===== src/rtl/servo_pkg.sv =====
// servo_pkg: shared state encoding and pulse-width arithmetic for the servo scheduler.
//   POS_W_DEF  : default position word width
//   centre_pos : centre position constant (2^(pos_w-1)) for a given word width
//   state_e    : scheduler states
//   calc_width : position -> pulse width in microsecond ticks
package servo_pkg;

  localparam int unsigned POS_W_DEF = 8;

  typedef enum logic [1:0] {
    IDLE  = 2'd0,
    LOAD  = 2'd1,
    PULSE = 2'd2,
    GAP   = 2'd3
  } state_e;

  // Centre position: the MSB alone, giving MIN + SPAN/2.
  function automatic logic [31:0] centre_pos(input int unsigned pos_w);
    return 32'(1) << (pos_w - 1);
  endfunction

  // width = min_us + (pos * span_us) >> pos_w, full-precision product, truncating.
  function automatic logic [31:0] calc_width(input logic [31:0] pos,
                                             input int unsigned min_us,
                                             input int unsigned span_us,
                                             input int unsigned pos_w);
    logic [63:0] prod;
    prod = 64'(pos) * 64'(span_us);
    return min_us + 32'(prod >> pos_w);
  endfunction

endpackage


===== src/rtl/servo_pwm_scheduler_tick_gen.sv =====
// tick_gen: microsecond prescaler for the servo scheduler.
//   clk, rst : clock, asynchronous active-high reset
//   clr      : synchronous clear of the prescaler
//   tick_c   : combinational one-cycle pulse while the count equals CLK_DIV-1
module tick_gen #(
  parameter int unsigned CLK_DIV = 100
) (
  input  logic clk,
  input  logic rst,
  input  logic clr,
  output logic tick_c
);

  localparam int unsigned CNT_W = (CLK_DIV > 1) ? $clog2(CLK_DIV) : 1;

  logic [CNT_W-1:0] presc_q;
  logic [CNT_W-1:0] presc_d;

  assign tick_c = (presc_q == CNT_W'(CLK_DIV - 1));

  // Count 0..CLK_DIV-1 and wrap; clear wins.
  always_comb begin
    presc_d = presc_q + CNT_W'(1);
    if (clr || tick_c) begin
      presc_d = '0;
    end
  end

  always_ff @(posedge clk or posedge rst) begin
    if (rst) begin
      presc_q <= '0;
    end else begin
      presc_q <= presc_d;
    end
  end

endmodule


===== src/rtl/servo_pwm_scheduler.sv =====
// servo_pwm_scheduler: time-slotted servo pulse generator sharing one timebase
// and one pulse timer across N_CH channels, with double-buffered positions.
//   clk, rst        : 100 MHz clock, asynchronous active-high reset
//   en              : run enable; low forces IDLE
//   wr_valid/ready  : position write handshake (ready low only in LOAD)
//   wr_ch, wr_pos   : target channel and position
//   wr_err          : one-cycle pulse after an accepted out-of-range write
//   servo_o         : registered servo pulse outputs
//   frame_start     : high during the LOAD cycle
//   busy            : high whenever the scheduler is not IDLE
module servo_pwm_scheduler
  import servo_pkg::*;
#(
  parameter int unsigned CLK_DIV  = 100,
  parameter int unsigned N_CH     = 4,
  parameter int unsigned FRAME_US = 20000,
  parameter int unsigned MIN_US   = 1000,
  parameter int unsigned SPAN_US  = 1000,
  parameter int unsigned POS_W    = POS_W_DEF
) (
  input  logic                    clk,
  input  logic                    rst,
  input  logic                    en,
  input  logic                    wr_valid,
  output logic                    wr_ready,
  input  logic [$clog2(N_CH)-1:0] wr_ch,
  input  logic [POS_W-1:0]        wr_pos,
  output logic                    wr_err,
  output logic [N_CH-1:0]         servo_o,
  output logic                    frame_start,
  output logic                    busy
);

  localparam int unsigned CH_W    = $clog2(N_CH);
  localparam int unsigned SLOT_US = FRAME_US / N_CH;
  localparam int unsigned CNT_W   = $clog2(SLOT_US);
  localparam logic [POS_W-1:0] CENTRE = POS_W'(centre_pos(POS_W));

  state_e state_q, state_d;
  logic [CH_W-1:0]  ch_q, ch_d;
  logic [CNT_W-1:0] slot_cnt_q, slot_cnt_d;
  logic [POS_W-1:0] shadow_q [N_CH];
  logic [POS_W-1:0] shadow_d [N_CH];
  logic [POS_W-1:0] active_q [N_CH];
  logic [POS_W-1:0] active_d [N_CH];

  logic [N_CH-1:0] servo_q, servo_d;
  logic            frame_start_q, frame_start_d;
  logic            busy_q, busy_d;
  logic            wr_ready_q, wr_ready_d;
  logic            wr_err_q, wr_err_d;

  logic        tick_c;
  logic        clr_c;
  logic        accept_c;
  logic        in_range_c;
  logic [31:0] width_c;

  assign clr_c      = (state_q == IDLE) || (state_q == LOAD);
  assign accept_c   = wr_valid && wr_ready_q;
  assign in_range_c = (32'(wr_ch) < N_CH);
  assign width_c    = calc_width(32'(active_q[ch_q]), MIN_US, SPAN_US, POS_W);

  tick_gen #(
    .CLK_DIV (CLK_DIV)
  ) u_tick_gen (
    .clk    (clk),
    .rst    (rst),
    .clr    (clr_c),
    .tick_c (tick_c)
  );

  // State register.
  always_ff @(posedge clk or posedge rst) begin
    if (rst) begin
      state_q <= IDLE;
    end else begin
      state_q <= state_d;
    end
  end

  // Next state plus the shared slot timer and channel pointer.
  always_comb begin
    state_d    = state_q;
    ch_d       = ch_q;
    slot_cnt_d = slot_cnt_q;
    case (state_q)
      IDLE: begin
        ch_d       = '0;
        slot_cnt_d = '0;
        if (en) state_d = LOAD;
      end
      LOAD: begin
        ch_d       = '0;
        slot_cnt_d = '0;
        state_d    = PULSE;
      end
      PULSE: begin
        if (tick_c) begin
          slot_cnt_d = slot_cnt_q + CNT_W'(1);
          if (32'(slot_cnt_q) == width_c - 32'd1) state_d = GAP;
        end
      end
      GAP: begin
        if (tick_c) begin
          if (slot_cnt_q == CNT_W'(SLOT_US - 1)) begin
            if (ch_q == CH_W'(N_CH - 1)) begin
              state_d = LOAD;
            end else begin
              ch_d       = ch_q + CH_W'(1);
              slot_cnt_d = '0;
              state_d    = PULSE;
            end
          end else begin
            slot_cnt_d = slot_cnt_q + CNT_W'(1);
          end
        end
      end
      default: state_d = IDLE;
    endcase
    // Dropping enable aborts from any state; a pulse in flight is truncated.
    if (!en) state_d = IDLE;
  end

  // Registered outputs decoded from the upcoming state.
  always_comb begin
    servo_d       = '0;
    frame_start_d = (state_d == LOAD);
    busy_d        = (state_d != IDLE);
    wr_ready_d    = (state_d != LOAD);
    wr_err_d      = accept_c && !in_range_c;
    if (state_d == PULSE) servo_d[ch_d] = 1'b1;
  end

  // Shadow takes writes any time; active only reloads in LOAD.
  always_comb begin
    shadow_d = shadow_q;
    active_d = active_q;
    if (accept_c && in_range_c) shadow_d[wr_ch] = wr_pos;
    if (state_q == LOAD) active_d = shadow_q;
  end

  always_ff @(posedge clk or posedge rst) begin
    if (rst) begin
      ch_q          <= '0;
      slot_cnt_q    <= '0;
      shadow_q      <= '{default: CENTRE};
      active_q      <= '{default: CENTRE};
      servo_q       <= '0;
      frame_start_q <= 1'b0;
      busy_q        <= 1'b0;
      wr_ready_q    <= 1'b1;
      wr_err_q      <= 1'b0;
    end else begin
      ch_q          <= ch_d;
      slot_cnt_q    <= slot_cnt_d;
      shadow_q      <= shadow_d;
      active_q      <= active_d;
      servo_q       <= servo_d;
      frame_start_q <= frame_start_d;
      busy_q        <= busy_d;
      wr_ready_q    <= wr_ready_d;
      wr_err_q      <= wr_err_d;
    end
  end

  assign servo_o     = servo_q;
  assign frame_start = frame_start_q;
  assign busy        = busy_q;
  assign wr_ready    = wr_ready_q;
  assign wr_err      = wr_err_q;

endmodule


===== config.mk =====
export PLATFORM = ihp-sg13g2
export DESIGN_NAME = servo_pwm_scheduler
export DESIGN_NICKNAME = d
export VERILOG_FILES = /design/src/rtl/servo_pkg.sv /design/src/rtl/servo_pwm_scheduler_tick_gen.sv /design/src/rtl/servo_pwm_scheduler.sv
export SDC_FILE = /design/constraint.sdc
export NUM_CORES = 1
export LEC_CHECK = 0
export BUFFER_PORTS_ARGS = -buffer_cell sg13g2_buf_2
export CAP_MARGIN = 15
export CORE_UTILIZATION = 30
export CTS_CLUSTER_DIAMETER = 150
export CTS_CLUSTER_SIZE = 8
export DETAILED_ROUTE_END_ITERATION = 8
export GPL_ROUTABILITY_DRIVEN = 0
export PLACE_DENSITY_LB_ADDON = 0.2
export SLEW_MARGIN = 20
export SYNTH_ARGS = -nofsm -noshare
export SYNTH_HDL_FRONTEND = slang
export SYNTH_SLANG_ARGS = --single-unit

===== constraint.sdc =====
create_clock -name clk -period 5.8 [get_ports clk]
set_input_delay 0.29 -clock clk [delete_from_list [all_inputs] [get_ports clk]]
set_output_delay 0.29 -clock clk [all_outputs]
set_load 0.01 [all_outputs]

; ---- Word level (Yosys, flattened, before mapping)
; Index checks and enable logic that the tools add are counted.
[word_totals]
reg_bits = 95
inputBits = 14
output_inout_bits = 8
elab_cells = 77
[op_classes]
add_sub_neg = 5
mul = 1
n_lt_le_gt_ge = 5
n_eq_ne = 13
muxes = 26
bitwise_logic = 2
n_reduce_logical = 9
[ops]
columns = operator, n
row1 = $mux 13, 4
row2 = $pmux 13 s3, 1
row3 = $bwmux 32, 1
row4 = $eq 13x32->1, 1
row5 = $mux 8, 3
row6 = $mux 2, 9
row7 = $bmux 8 s2, 1
row8 = $demux 8 s2, 1
row9 = $mul 8x7->15 const B, 1
row10 = $add 13x1->13 const B, 1
row11 = $eq 13x13->1 const B, 1
row12 = $sub 11x1->12 const B, 1
row13 = $add 10x10->11 const A, 1
row14 = $eq 2x2->1 const B, 4
row15 = $pmux 2 s4, 1
row16 = $add 7x1->7 const B, 1
row17 = $eq 7x7->1 const B, 1
row18 = $mux 7, 1
row19 = $ge 3x3->1 const B, 2
row20 = $ne 2x1->1 const B, 3
row21 = $not 2->3, 2
row22 = $eq 2x1->1 const B, 2
row23 = $mux 4, 1
row24 = $pmux 2 s2, 1
row25 = 13 further kinds, 16

; ---- Logic depth before layout (Yosys ltp)
; Gate-level depths: netlist (run 1).
[logic_depth]
ltp_word = 14
ltp_mapped = 22
depth_no_buf = 15

; ---- Modules after synthesis
; From an unflattened synthesis (run 1), not the netlist that was laid out.
[unflattened]
hier_cells = 662
hier_area_um2 = 11323.2
[by_module_without_submodules]
columns = mod, instances, cells_per_inst, area_per_inst_um2, seq_area_each_um2
row1 = servo_pwm_scheduler, 1, 628, 10699.1, 4311.0
row2 = tick_gen, 1, 34, 624.2, 342.9

; ---- Worst setup path after synthesis (run 1)
; OpenSTA, ideal clock, no wires.
[synth_path]
kind = register to register
from = reg ch_q[0]
to = reg servo_q[2] (netlist: servo_o[2])
setup_ns = 0.139
t_arrival_ns = 2.714
required_ns = 5.661
setup_slack_ns = 2.947
path_stages_with_launch = 19
cell_sequence = dfrbpq_1 -> buf_8 -> buf_16 -> mux4_1 -> buf_4 -> xor2_1 -> a221oi_1 -> o21ai_1 -> xor2_1 -> xnor2_1 -> nor2_1 -> a221oi_1 -> xor2_1 -> and4_1 -> buf_8 -> or4_1 -> nand4_1 -> and4_2 -> nor4_1
[synth_via]
elab_chain_cells = 14
word_cells_on_any_way = 28
cone_classes = add/sub (3) / mul (1) / order compare (2) / eq/ne (3) / mux (17) / bitwise (1) / reduce/logical (1)
[synth_rtl]
columns = item, line
row1 = from (decl), servo_pwm_scheduler.sv:40  ; logic [CH_W-1:0] ch_q, ch_d;
row2 = from (signal assigned), servo_pwm_scheduler.sv:155  ; ch_q <= ch_d;
row3 = $not 2->3 (implied by the code), servo_pwm_scheduler.sv:62  ; assign width_c = calc_width(32'(active_q[ch_q]), MIN_US, SPAN_US, POS_W);
row4 = $bmux 8 s2, servo_pwm_scheduler.sv:62
row5 = $mux 8 (implied by the code) (2 in a row), servo_pwm_scheduler.sv:62
row6 = $mul 8x7->15, servo_pkg.sv:28  ; prod = 64'(pos) * 64'(span_us);
row7 = $add 10x10->11, servo_pkg.sv:29  ; return min_us + 32'(prod >> pos_w);
row8 = $sub 11x1->12, servo_pwm_scheduler.sv:101  ; if (32'(slot_cnt_q) == width_c - 32'd1) state_d = GAP;
row9 = $eq 13x32->1, servo_pwm_scheduler.sv:101
row10 = $mux 2, servo_pwm_scheduler.sv:101
row11 = $mux 2, servo_pwm_scheduler.sv:99  ; if (tick_c) begin
row12 = $pmux 2 s4, servo_pwm_scheduler.sv:87  ; case (state_q)
row13 = $mux 2, servo_pwm_scheduler.sv:122  ; if (!en) state_d = IDLE;
row14 = $eq 2x2->1, servo_pwm_scheduler.sv:132  ; if (state_d == PULSE) servo_d[ch_d] = 1'b1;
row15 = $mux 4 *, servo_pwm_scheduler.sv:132
row16 = via servo_d[2], servo_pwm_scheduler.sv:47  ; logic [N_CH-1:0] servo_q, servo_d;
row17 = to (signal assigned), servo_pwm_scheduler.sv:159  ; servo_q <= servo_d;
row18 = to (decl), servo_pwm_scheduler.sv:47
; The timed path passes the listed nets; every way through them passes the cells marked *. The select of a mux whose other input is x is not followed.
; A chain may end at the register's enable or synchronous reset.

; ---- Worst setup path in the final report (run 1)
[layout_path]
from = reg ch_q[0]
to = reg servo_q[0] (netlist: servo_o[0])
; Same word-level chain as after synthesis.

==> results.json, run 1 <==
{
  "finalCritPeriodShare_pct": 69.2,
  "finClkSkew_ns": 0.00658,
  "hold_buffers": 0,
  "grt_pass1_wl_um": 30100,
  "postCtsSetupBuffers": 0,
  "netlist_instances": 645,
  "synth_simple_gate_area_share_pct": 19.7,
  "drive_gt1_share_pct": 5.87,
  "yosys-top-cells-area": "dfrbpq_1 43%, mux2_1 11%, xnor2_1 4.9%",
  "cts_resized": 0,
  "hp-class": "primary input to flip-flop",
  "hold_end": "busy",
  "drtPass1Iterations": 4,
  "synth_seq_area_share_pct": 43.2,
  "maxCapViolations": 0,
  "synthDistinctLibCells": 35,
  "port-buffer-count": 20,
  "violations": "max-fanout violations",
  "critPathRequiredTime_ns": 5.94,
  "hold_viol": 0,
  "cts_max_level": 4,
  "synthMuxAreaShare_pct": 14.1,
  "dieArea_sq_um": 50400,
  "r2r-end": "servo_o[0]",
  "r2r_slack_ns": 1.79,
  "areaGrowthSynthToFinish_pct": 7.75,
  "synth-xor-area-share_pct": 6.34,
  "synth-seq-cells": 95,
  "min_period_ns": 4.01,
  "hold_path_depth": 1,
  "hpwl_um": 14700,
  "cts_tree": "done",
  "viasPerCell": 6.74,
  "worstReg2RegStart": "ch_q[0]",
  "ioPinCount": 22,
  "drtIter0Drc": 222,
  "cts_inserted_buffers": 17,
  "max_freq_mhz": 249,
  "clk_path_buf_depth": 2,
  "setup_viol": 0,
  "drcViolationCount": 0,
  "track_usage_pct": 5.00,
  "start_util_pct": 30.7,
  "die_h_um": 224,
  "synth_comb_area_leader": "simple AND/OR/NAND/NOR gates",
  "fin_nets": 697,
  "crit_path_end_kind": "flip-flop",
  "drv_fanout": 1,
  "synth_flop_cell": "dfrbpq_1",
  "drv_slew": 0,
  "taps": 0,
  "insertion_delay_ns": 0.29,
  "die_w_um": 224,
  "netlist_area_sq_um": 10800,
  "first_global_vias": 4771,
  "r2r_cells": 19,
  "post_drt_wl_per_cell_um": 27.4,
  "start_kind": "flip-flop",
  "arrival_ns": 4.15,
  "clock-sinks": 95,
  "yosys.area.top_type_share_pct": 43.2,
  "syn_area_per_cell_sq_um": 16.7,
  "finalWirelength_um": 18700,
  "rows": 49,
  "grt_start_max_net_pins": 17,
  "antenna_found_initial": 0,
  "slew_headroom_pct": 85.5,
  "diodes": 0,
  "worst-setup-path-type": "flip-flop to flip-flop",
  "rsz0062_at_grt": "no",
  "path_clk_slew_ns": 0.03,
  "status": "finished, violations left",
  "synth_largest_area_cell": "dfrbpq_1",
  "antenna_left": 0,
  "tightest_slew_ns": 0.364,
  "synth_compound_area_share_pct": 10.9,
  "cp_max_fo": 8,
  "hp-start": "en",
  "core_sq_um": 35000,
  "gr-total-overflow": 0,
  "fin_tns_setup_ns": 0,
  "root_buffer": "buf_8",
  "dr_total_vias": 4598,
  "synth_warnings": 1,
  "syn_nets": 659
}
## worst max-delay path by stage
stage                  from         end
floorplan           ch_q[0]  servo_o[2]
global placement    ch_q[0]  servo_o[3]
detailed placement  ch_q[0]  servo_o[2]
CTS                 ch_q[0]  servo_o[0]
global route        ch_q[0]  servo_o[0]
finish              ch_q[0]  servo_o[0]
## sequential cells by signal, indices dropped and copies added (netlist names)
| register | cells |
|---|---|
| servo_o | 4 |
| active_q | 32 |
| wr_ready | 1 |
| u_tick_gen.presc_q | 7 |
| shadow_q | 32 |
| busy | 1 |
| frame_start | 1 |
| ch_q | 2 |
| slot_cnt_q | 13 |
| state_q | 2 |
## routing by layer
layer	up-vias	wire (um)	share of wire (%)	track usage, %
Metal3	74	8460	45	8.05
Metal4	0	371	2.0	0
Metal1	2404	-	-	-
Metal5	-	0	0	0
Metal2	2120	9830	53	12.4
## cell usage in the layout, fill, tap and decap left out, drive strengths merged, types with 3 or more instances in the layout
master and instances:
and2 26, o21ai 46, mux2 67, nand3b 7, xnor2 36, a21o 8
a21oi 37, nand2 49, nand2b 17, nor2b 16, nor2 38, or3 3
inv 23, nand3 18, a22oi 10, nor4 12, buf 90, nand4 10
and3 4, nor3 15, xor2 11, mux4 8, a221oi 14, and4 6
dfrbpq 95, or2 13
## critical path, stage by stage (launching register included)
cell      delay [ns]
dfrbpq_1        0.25
buf_1           0.33
mux4_1          0.31
buf_1           0.17
buf_1           0.17
buf_1           0.16
buf_1           0.15
a21oi_2         0.08
xnor2_1         0.14
xnor2_1         0.20
xor2_1          0.26
xnor2_1         0.30
nor2_1          0.10
a221oi_1        0.18
xor2_1          0.22
and4_1          0.28
or4_1           0.12
nand4_1         0.15
and4_2          0.15
nor4_1          0.15
## cells in the mapped netlist, types with 11 or more instances
| library cell | number |
|---|---|
| nor4_1 | 12 |
| nand3_1 | 18 |
| nor2b_1 | 16 |
| dfrbpq_1 | 95 |
| inv_1 | 22 |
| nor2_1 | 38 |
| nand2b_1 | 16 |
| buf_1 | 41 |
| a221oi_1 | 14 |
| and2_1 | 26 |
| or2_1 | 13 |
| nand2_1 | 49 |
| a21oi_1 | 36 |
| xor2_1 | 11 |
| xnor2_1 | 36 |
| o21ai_1 | 46 |
| mux2_1 | 67 |
| nor3_1 | 15 |
## layout make-up
cell class,instances,area (sq um)
Tie cell,1,7.26
Fill cell,2261,23400
Clock buffer,17,749
Multi-Input combinational cell,473,5500
Sequential cell,95,4650
Clock inverter,1,5.44
Timing Repair Buffer,73,566
Inverter,22,120
## metrics by stage
stage	utilization (%)	hold slack, ns	area (sq um)	instances	setup slack, ns
finish	33.1	0.103	11600	682	1.79
global route	33.1	0.0766	11600	682	1.43
CTS	33.1	0.0881	11600	682	1.78
detailed placement	31.0	0.266	10800	664	1.79
global placement	31.0	0.260	10800	664	1.98
floorplan	-	0.247	10800	645	2.95
## cells by family (layout without fill, tap and decap cells)
kind of cell | count (synthesis) | count (layout)
DFF | 95 | 95
muxes | 75 | 75
other | 1 | 1
AOI/OAI and AO/OA | 115 | 115
and+or+nand+nor | 236 | 236
buffers and inverters | 76 | 113
xor gates and xnor gates | 47 | 47
Power of run 1 is not shown: default switching activity piles up to over one toggle a cycle in this logic, so the estimate is an artifact.
==> run 2: changes to the inputs <==
==> constraint.sdc (replaced) <==
create_clock -name clk -period 3.3 [get_ports clk]
set_input_delay 0.165 -clock clk [delete_from_list [all_inputs] [get_ports clk]]
set_output_delay 0.165 -clock clk [all_outputs]
set_load 0.01 [all_outputs]
==> results.json, run 2 (same netlist as run 1, synthesis figures left out) <==
{
  "finClkSkew_ns": 0.0139,
  "cts_max_level": 4,
  "dr_total_vias": 4730,
  "cts_tree": "done",
  "viasPerCell": 6.52,
  "slowest_delay_ns": 0.28,
  "path_clk_slew_ns": 0.03,
  "hold_path_depth": 2,
  "hpwl_um": 15100,
  "cts_inserted_buffers": 17,
  "areaGrowthSynthToFinish_pct": 11.9,
  "drtIter0Drc": 234,
  "gr-total-overflow": 0,
  "max_freq_mhz": 321,
  "drive_gt1_share_pct": 8.55,
  "crit_slowest_cell": "mux4_1",
  "cp_cell_sequence": "buf_8 -> buf_1 -> mux4_1 -> buf_1 -> buf_1 -> xor2_1 -> or3_1 -> nand4_1 -> a21oi_2 -> or2_1 -> and2_1 -> nor2_1 -> a221oi_1 -> xor2_1 -> and4_2 -> buf_2 -> or2_1 -> and4_1 -> and4_2 -> nor4_1",
  "r2r_cells": 20,
  "die_h_um": 224,
  "hold_ws_ns": 0.0795,
  "stdcell_area_sq_um": 12000,
  "crit_path_end_kind": "flip-flop",
  "clock-sinks": 95,
  "ff_latch_area_sq_um": 4650,
  "tightest_slew_ns": 0.300,
  "drtPass1Iterations": 4,
  "multi_input_area_sq_um": 5530,
  "dieArea_sq_um": 50400,
  "drcViolationCount": 0,
  "maxCapViolations": 0,
  "final_cells": 725,
  "finalCritPeriodShare_pct": 94.5,
  "worst-setup-path-type": "flip-flop to flip-flop",
  "r2r_slack_ns": 0.18,
  "critical_path_buf_inv_count": 5,
  "diodes": 0,
  "min_period_ns": 3.12,
  "track_usage_pct": 5.13,
  "antenna_found_initial": 0,
  "slew_headroom_pct": 88.0,
  "grt_pass1_wl_um": 30900,
  "start_util_pct": 30.7,
  "path_depth": 20,
  "start_kind": "flip-flop",
  "dpl.cell_count": 685,
  "taps": 0,
  "core_sq_um": 35000,
  "insertion_delay_ns": 0.30,
  "port-buffer-count": 20,
  "crit_top_cell": "buf_1",
  "drv_fanout": 1,
  "fin_nets": 740,
  "cp_max_fo": 8,
  "finalWirelength_um": 19100,
  "placed_area_sq_um": 11000,
  "rows": 49,
  "nFillCells": 2237,
  "setup_viol": 0,
  "critPathRequiredTime_ns": 3.47,
  "fin_util_pct": 34.4,
  "hp-class": "primary input to flip-flop",
  "drv_slew": 0,
  "grt_start_max_net_pins": 17,
  "root_buffer": "buf_8",
  "first_global_vias": 4827,
  "arrival_ns": 3.29,
  "post_drt_wl_per_cell_um": 26.3,
  "die_w_um": 224,
  "ioPinCount": 22,
  "clk_path_buf_depth": 2,
  "hold_viol": 0,
  "violations": "max-fanout violations",
  "status": "finished, violations left",
  "layout_common_cells": "95 x dfrbpq_1, 79 x buf_1, 67 x mux2_1",
  "antenna_left": 0,
  "final_common_cell": "dfrbpq_1",
  "crit_family": "simple AND/OR/NAND/NOR gates",
  "top_regs": "active_q (32), shadow_q (32), slot_cnt_q (13)"
}
run 2: cell count changes in the layout (fill, tap and decap cells not counted), sizes merged:
| cell | delta |
|---|---|
| buf | +41 |
| dlygate4sd3 | +2 |
run 2: routing by layer:
metal / GRT usage (%) / vias up / wire length, um
Metal5: 0 / - / 0
Metal4: 0 / 0 / 342
Metal3: 8.02 / 83 / 8470
Metal2: 13.1 / 2151 / 10300
Metal1: - / 2496 / -
run 2: worst paths after layout:
| check | start | endpoint |
|---|---|---|
| worst max-delay path | ch_q[0] | servo_o[2] |
| worst min-delay path | wr_pos[1] | shadow_q[25] |
| worst max register to register | ch_q[0] | servo_o[2] |
| worst min register to register | u_tick_gen.presc_q[0] | u_tick_gen.presc_q[0] |
| max in group asynchronous | rst | slot_cnt_q[4] |
| min in group asynchronous | rst | shadow_q[31] |
run 2: worst reg2reg max path, stage delays in order, from the launching register on:
cell	delay (ns)
dfrbpq_1	0.18
buf_8	0.10
buf_1	0.12
mux4_1	0.28
buf_1	0.14
buf_1	0.12
xor2_1	0.11
or3_1	0.12
nand4_1	0.14
a21oi_2	0.15
or2_1	0.10
and2_1	0.13
nor2_1	0.06
a221oi_1	0.19
xor2_1	0.20
and4_2	0.24
buf_2	0.09
or2_1	0.07
and4_1	0.16
and4_2	0.23
nor4_1	0.07
run 2: final cells by class:
type | instances | share of cell area (%)
clock buffers | 17 | 6.22
clock inverters | 1 | 0.0452
inverters | 22 | 1.02
multi-input cells | 473 | 45.9
flip-flops and latches | 95 | 38.6
tie cells | 1 | 0.0603
repair buffers | 116 | 8.07
run 2: stage by stage:
| step | TNS [ns] | setup WS (ns) |
|---|---|---|
| after global placement | 0 | 0.156 |
| final | 0 | 0.182 |
| after detailed placement | 0 | 0.0455 |
| after global routing | -0.0269 | -0.0269 |
| after CTS | 0 | 0.0381 |
| after floorplan | 0 | 0.447 |
run 2: what timing repair did:
item | in CTS | in global routing
setup endpoints to repair | 1 | 5
setup buffers | 0 | 20
endpoints found under the hold margin | 1 | 1
hold buffers | 1 | 1
gates resized for setup | 1 | 11
pin swaps | 0 | 12
Power of run 2 is left out for the same reason.
